[config.mk]
export PLATFORM = asap7
export DESIGN_NAME = mul_pipe
export DESIGN_NICKNAME = d
export VERILOG_FILES = /design/src/rtl/mul_pkg.sv /design/src/rtl/mul_pipe_slice.sv /design/src/rtl/mul_pipe.sv
export SDC_FILE = /design/constraint.sdc
export NUM_CORES = 2
export LEC_CHECK = 0
export BUFFER_PORTS_ARGS = -buffer_cell BUFx4_ASAP7_75t_R
export CORE_AREA = 1 1 39.8 40
export CORNER = BC
export CTS_BUF_LIST = BUFx8_ASAP7_75t_R BUFx16f_ASAP7_75t_R
export CTS_CLUSTER_DIAMETER = 50
export DETAILED_ROUTE_END_ITERATION = 10
export DIE_AREA = 0 0 40.8 41
export HOLD_SLACK_MARGIN = 2.0
export PLACE_DENSITY_LB_ADDON = 0.15
export SLEW_MARGIN = 5
export SYNTH_ARGS = -nofsm -noshare
export SYNTH_HDL_FRONTEND = slang
export SYNTH_SLANG_ARGS = --single-unit
[constraint.sdc]
# times in ps, capacitances in fF
create_clock -name clk -period 2470 [get_ports clk]
set_input_delay 370.5 -clock clk [delete_from_list [all_inputs] [get_ports clk]]
set_output_delay 370.5 -clock clk [all_outputs]
set_load 1 [all_outputs]
[src/rtl/mul_pkg.sv]
// Op encoding shared by the pipelined multiplier and its users.
// The op is three flag bits: signed operands, accumulate, subtract.
package mul_pkg;

  localparam int MUL_OP_W = 3;

  localparam int MUL_SGN = 0;
  localparam int MUL_ACC = 1;
  localparam int MUL_SUB = 2;

  typedef enum logic [MUL_OP_W-1:0] {
    MUL_MULTU = 3'b000,
    MUL_MULT  = 3'b001,
    MUL_MADDU = 3'b010,
    MUL_MADD  = 3'b011,
    MUL_MSUBU = 3'b110,
    MUL_MSUB  = 3'b111
  } mul_op_e;

  function automatic logic op_signed(input logic [MUL_OP_W-1:0] op);
    return op[MUL_SGN];
  endfunction

  function automatic logic op_acc(input logic [MUL_OP_W-1:0] op);
    return op[MUL_ACC];
  endfunction

  // A set sub bit without acc is an unused code and falls back to a plain multiply.
  function automatic logic op_sub(input logic [MUL_OP_W-1:0] op);
    return op[MUL_SUB];
  endfunction

endpackage

[src/rtl/mul_pipe_slice.sv]
// One pipeline slice: a valid bit plus payload register.
// The slice loads whenever its advance input is high and the pipe is not stalled.
module mul_pipe_slice
  import mul_pkg::*;
#(
  parameter int DW = 8
) (
  input  logic          clk,
  input  logic          reset,
  input  logic          flush,
  input  logic          stall,
  input  logic          advance,
  input  logic          up_valid,
  input  logic [DW-1:0] up_data,
  output logic          valid,
  output logic [DW-1:0] data
);

  always_ff @(posedge clk) begin
    if (reset) begin
      valid <= 1'b0;
    end else if (flush) begin
      valid <= 1'b0;
    end else if (!stall && advance) begin
      valid <= up_valid;
    end
  end

  // Payload needs no reset; it is only observed when the valid bit is set.
  always_ff @(posedge clk) begin
    if (!stall && advance) begin
      data <= up_data;
    end
  end

endmodule

[src/rtl/mul_pipe.sv]
// Fully pipelined multiply / multiply-accumulate unit with valid/ready flow control.
// S1 holds extended operands, the product is registered into S2, the accumulate lands in S_LAT.
module mul_pipe
  import mul_pkg::*;
#(
  parameter int W     = 32,
  parameter int LAT   = 4,
  parameter int TAG_W = 6
) (
  input  logic                clk,
  input  logic                reset,
  input  logic                stall,
  input  logic                flush,
  input  logic                in_valid,
  output logic                in_ready,
  input  logic [MUL_OP_W-1:0] in_op,
  input  logic [W-1:0]        in_a,
  input  logic [W-1:0]        in_b,
  input  logic [2*W-1:0]      in_acc,
  input  logic [TAG_W-1:0]    in_tag,
  output logic                out_valid,
  input  logic                out_ready,
  output logic [W-1:0]        out_hi,
  output logic [W-1:0]        out_lo,
  output logic [TAG_W-1:0]    out_tag,
  output logic                busy
);

  typedef struct packed {
    logic [MUL_OP_W-1:0] op;
    logic [TAG_W-1:0]    tag;
    logic [W:0]          a;
    logic [W:0]          b;
    logic [2*W-1:0]      acc;
    logic [2*W-1:0]      prod;
  } payload_t;

  localparam int PW = $bits(payload_t);

  logic [LAT:1] slot_valid;
  logic [LAT:1] slot_adv;
  payload_t     slot_data [1:LAT];
  payload_t     head;

  // Operands are W+1 bits; extending them further to 2W bits gives the product modulo 2^(2W).
  function automatic logic [2*W-1:0] mul_ext(input logic [W:0] a, input logic [W:0] b);
    logic [2*W-1:0] ax;
    logic [2*W-1:0] bx;
    ax = {{(W-1){a[W]}}, a};
    bx = {{(W-1){b[W]}}, b};
    return ax * bx;
  endfunction

  function automatic logic [2*W-1:0] finish_result(input logic [MUL_OP_W-1:0] op,
                                                   input logic [2*W-1:0] acc,
                                                   input logic [2*W-1:0] prod);
    logic [2*W-1:0] r;
    r = prod;
    if (op_acc(op)) begin
      r = op_sub(op) ? (acc - prod) : (acc + prod);
    end
    return r;
  endfunction

  // Work done on the way into slice k; with LAT=2 both steps happen into S2.
  function automatic payload_t stage_next(input int k, input payload_t p);
    payload_t n;
    n = p;
    if (k == 2) begin
      n.prod = mul_ext(p.a, p.b);
    end
    if (k == LAT) begin
      n.prod = finish_result(n.op, n.acc, n.prod);
    end
    return n;
  endfunction

  always_comb begin
    head      = '0;
    head.op   = in_op;
    head.tag  = in_tag;
    head.a    = op_signed(in_op) ? {in_a[W-1], in_a} : {1'b0, in_a};
    head.b    = op_signed(in_op) ? {in_b[W-1], in_b} : {1'b0, in_b};
    head.acc  = in_acc;
    head.prod = '0;
  end

  // Advance ripples from the output back toward S1 so bubbles collapse in one cycle.
  always_comb begin
    slot_adv      = '0;
    slot_adv[LAT] = ~slot_valid[LAT] | out_ready;
    for (int k = LAT - 1; k >= 1; k--) begin
      slot_adv[k] = ~slot_valid[k] | slot_adv[k+1];
    end
  end

  assign in_ready = ~stall & ~flush & slot_adv[1];

  for (genvar k = 1; k <= LAT; k++) begin : g_stage
    logic          up_valid;
    payload_t      up_data;
    logic [PW-1:0] q;

    if (k == 1) begin : g_head
      assign up_valid = in_valid & in_ready;
      assign up_data  = head;
    end else begin : g_body
      assign up_valid = slot_valid[k-1];
      assign up_data  = stage_next(k, slot_data[k-1]);
    end

    mul_pipe_slice #(
      .DW(PW)
    ) u_slice (
      .clk     (clk),
      .reset   (reset),
      .flush   (flush),
      .stall   (stall),
      .advance (slot_adv[k]),
      .up_valid(up_valid),
      .up_data (up_data),
      .valid   (slot_valid[k]),
      .data    (q)
    );

    assign slot_data[k] = q;
  end

  assign out_valid        = slot_valid[LAT] & ~stall;
  assign {out_hi, out_lo} = slot_data[LAT].prod;
  assign out_tag          = slot_data[LAT].tag;
  assign busy             = |slot_valid;

endmodule

Yosys cells after proc, flatten, opt, wreduce, memory -nomap -nowiden
Index checks and enable logic that the tools add are counted.
{ "classes": {"n_addsub": 2, "n_mul": 1, "reduce_logical": 7, "muxes": 2, "bitwise_logic": 14} }
{ "ops": {"columns": ["cell", "n"], "rows": [
  ["$mux 64", 2],
  ["$add 64x64->64", 1],
  ["$mul 33x33->64", 1],
  ["$sub 64x64->64", 1],
  ["$not 1->1", 6],
  ["$and 1x1->1", 4],
  ["$logic_and 1x1->1", 4],
  ["$or 1x1->1", 4],
  ["$reduce_or 4->1", 1],
  ["$reduce_or 2->1", 1],
  ["$logic_not 1->1", 1]
]} }
{ "word_totals": {"register_bits": 749, "input_bits": 143, "wordCells": 35, "output_inout_bits": 73} }

Depth between registers and ports, before layout
{ "logic_depth": {"ltp_word": 7, "ltp_mapped": 33, "ltp_nobuf": 29} }

Cells and area by module
From an unflattened synthesis, not the netlist that was laid out.
{ "unflattened": {"cells_unflattened": 9927, "hier_area_um2": 1103.137} }
{ "by_module_without_submodules": {"columns": ["mod", "instances", "seq_area_each_um2", "cells_each", "area_per_inst_um2"], "rows": [
  ["mul_pipe", 1, 0.000, 6383, 655.531],
  ["mul_pipe_slice", 4, 59.486, 886, 111.902]
]} }

Least setup slack after synthesis
Ideal clock, no wire load.
{ "synth_timing": {"path_type": "in2out", "startpoint": "in stall", "endpoint": "out in_ready", "t_arrival_ps": 515.5, "slack_ps": 1584.0, "cell_stages": 9, "t_required_ps": 2099.5, "path_buffers": 3, "cell_sequence": "INVx1 OA21x2 BUFx4f AO21x1 BUFx2 NOR2x1 OA21x2 BUFx2 NOR2x1"} }
{ "synth_between": {"elab_chain_cells": 3} }
{ "synth_lines": {"columns": ["element", "line", "text"], "rows": [
  ["from (decl)", "mul_pipe.sv:12", "input logic stall,"],
  ["$not 1->1", "mul_pipe.sv:97", "assign in_ready = ~stall & ~flush & slot_adv[1];"],
  ["$and 1x1->1 (2 in series)", "mul_pipe.sv:97", null],
  ["to (decl)", "mul_pipe.sv:15", "output logic in_ready,"]
]} }
No other way between the ends.

Final worst setup path
{ "layout_timing": {"startpoint": "reg g_stage[1].u_slice.data[135]", "endpoint": "reg g_stage[2].u_slice.data[62]"} }
{ "layout_between": {"elab_chain_cells": 1} }
{ "layout_lines": {"columns": ["element", "line", "text"], "rows": [
  ["from (decl)", "mul_pipe_slice.sv:16", "output logic [DW-1:0] data"],
  ["from (signal assigned)", "mul_pipe_slice.sv:32", "data <= up_data;"],
  ["$mul 33x33->64", "mul_pipe.sv:51", "return ax * bx;"],
  ["to (signal assigned)", "mul_pipe_slice.sv:32", null],
  ["to (decl)", "mul_pipe_slice.sv:16", null]
]} }
No other way between the ends.
A chain may end at the register's enable or synchronous reset.

==> flow_metrics.env <==
export IMPL_criticalPathCategory="reg2reg"
export IMPL_status="finished, final reports clean"
export IMPL_slew_violations=0
export IMPL_rsz0062_at_grt="no"
export IMPL_yosys_warnings=1
export IMPL_grt_use_total=0.135
export IMPL_drv_cap=0
export IMPL_slew_headroom=0.169
export IMPL_multi_input_area_um2=634
export IMPL_path_clk_slew_ps=18
export IMPL_synthTopCellsByArea="FAx1, DFFHQNx1, NOR2x1"
export IMPL_port_buffer_count=215
export IMPL_final_common_cell="INVx1"
export IMPL_die_x_um=40.8
export IMPL_finClkSkew_ps=14.5
export IMPL_die_area_um2=1670
export IMPL_initial_core_util=0.595
export IMPL_hold_class="reg2reg"
export IMPL_cts_root_buf="BUFx8"
export IMPL_overflow=0
export IMPL_finalCritPeriodShare=0.396
export IMPL_synth_main_ff_cell="DFFHQNx1"
export IMPL_ant_nets=0
export IMPL_ys_ff_latch=484
export IMPL_die_h_um=41
export IMPL_fill_cells=8469
export IMPL_cp_required_ps=2549
export IMPL_finalSetupViolCount=0
export IMPL_synthesis_area_um2=897
export IMPL_synth_cell_types=48
export IMPL_synth_area_leader_cell="FAx1"
export IMPL_finalSetupTns_ps=0
export IMPL_register_area_um2=141
export IMPL_cp_start_kind="register"
export IMPL_clk_latency_ps=88
export IMPL_routed_wirelength_mm=18.2
export IMPL_grt_pass1_wl_mm=29.5
export IMPL_worstPathArrival_ps=1059
export IMPL_cts_setup_buffers=0
export IMPL_synthToLayoutAreaGrowth_pct=2.40
export IMPL_hold_buffers=0
export IMPL_drc=0
export IMPL_async_reset_ff_frac=0
export IMPL_drt_initial_drc_count=1510
export IMPL_clock_sinks=484
export IMPL_syn_instance_count=7997
export IMPL_dp_hpwl_mm=14.7
export IMPL_htree_levels=1
export IMPL_finalHoldViolCount=0
export IMPL_grt_pass1_vias=56500
export IMPL_post_cts_resize_count=0
export IMPL_ios=216
export IMPL_nNetsFinal=9108
export IMPL_critPathMaxFanout=40
export IMPL_row_count=144
export IMPL_layout_common_cells="INVx1, NOR2x1, FAx1"
export IMPL_antenna_cells=0
export IMPL_synth_net_count=9224
export IMPL_wl_per_cell_um=2.20
export IMPL_fmax_mhz=1020
export IMPL_cts_tree="built"
export IMPL_synth_top_area_frac=0.247
export IMPL_clk_path_buf_depth=3
export IMPL_vias_per_cell=7.09
export IMPL_drive_above_1_share=0.238
export IMPL_coreArea_um2=1510
export IMPL_syn_area_per_cell_um2=0.112
export IMPL_ys_seq_area_frac=0.157
export IMPL_grt_max_degree=81
export IMPL_finalWeightedCongestion=0.611
export IMPL_worstMarginPinSlew_ps=266
export IMPL_period_needed_ps=979
export IMPL_vias=58600
export IMPL_numCtsBuffers=29
export IMPL_crit_path_end_kind="register"
export IMPL_first_pass_iters=6
## cell type report
type | count | share of cell area
Multi-Input combinational cell | 5026 | 0.690
Inverter | 2043 | 0.0973
Tap cell | 361 | 0.0115
Clock buffer | 32 | 0.0105
Clock inverter | 21 | 0.00470
Timing Repair Buffer | 297 | 0.0323
Sequential cell | 484 | 0.154
## cell usage after synthesis, types with 3 or more instances
library cell	instances
AND2x2	338
AND3x1	95
AND4x1	28
AND5x1	7
AND5x2	3
AO211x2	5
AO21x1	368
AO221x1	15
AO22x1	7
AO31x2	15
AO32x1	5
AOI211x1	7
AOI21x1	225
AOI221x1	5
AOI22x1	6
BUFx2	429
BUFx3	9
BUFx4f	4
DFFHQNx1	484
FAx1	1084
INVx1	2043
MAJx2	139
NAND2x1	203
NAND3x1	10
NOR2x1	1277
OA211x2	83
OA21x2	172
OA22x2	7
OA31x2	8
OAI21x1	39
OAI22x1	3
OR2x2	233
OR3x1	78
OR4x1	16
OR5x1	8
XNOR2x1	6
XNOR2x2	309
XOR2x2	210
## final timing paths
check,startpoint,to,slack [ps],cells after the start
setup / recovery,g_stage[1].u_slice.data[135],g_stage[2].u_slice.data[62],1491,27
hold / removal,g_stage[1].u_slice.data[120],g_stage[2].u_slice.data[120],31,1
setup reg to reg,g_stage[1].u_slice.data[135],g_stage[2].u_slice.data[62],1491,27
hold reg to reg,g_stage[1].u_slice.data[120],g_stage[2].u_slice.data[120],31,1
## metrics by stage
step	instance area [µm²]	cells	utilization	worst slack, ps	hold slack [ps]
after floorplan	897	7997	-	1584	34.3
after global placement	904	8210	0.600	1529	35.5
after detailed placement	904	8210	0.600	1516	35.4
after CTS	918	8263	0.609	1519	26.3
after global routing	919	8264	0.609	1464	32.0
final	919	8264	0.609	1491	31.3
## flip-flops by register name, summed over array words and instances, names as in the netlist
name                   cells
g_stage.u_slice.data     480
g_stage.u_slice.valid      4
## worst max-delay path, cell delays in order, from the launching register on
cell and delay, ps:
DFFHQNx1 40, BUFx6f 22, XNOR2x2 42, XNOR2x2 25
OR2x2 20, FAx1 136, AND3x1 45, NOR2x1 12
XNOR2x2 27, INVx1 78, FAx1 69, INVx1 15
FAx1 30, INVx1 14, FAx1 31, INVx1 14
FAx1 59, OR2x2 29, MAJx2 24, MAJx2 21
AO21x1 20, OA21x2 16, OA21x2 18, MAJx2 20
MAJx2 24, AND3x1 14, OR3x1 20, OA33x2 25
## logic make-up after synthesis
family                     share of synthesized area
and+or+nand+nor                                0.227
buffers and inverters                          0.136
adders and majority gates                      0.267
DFF                                            0.157
AOI/OAI and AO/OA                              0.118
xor gates and xnor gates                      0.0943
## per-layer routing
layer / wire, µm / up-vias / global-route usage
M7: 0 / - / 0
M6: 0 / 0 / 0
M5: 252 / 0 / 0.0118
M4: 2280 / 225 / 0.0353
M3: 9070 / 3572 / 0.277
M2: 6580 / 34000 / 0.331
M1: - / 20800 / -
Power is not shown: default switching activity piles up to over one toggle a cycle in this logic, so the estimate is an artifact.
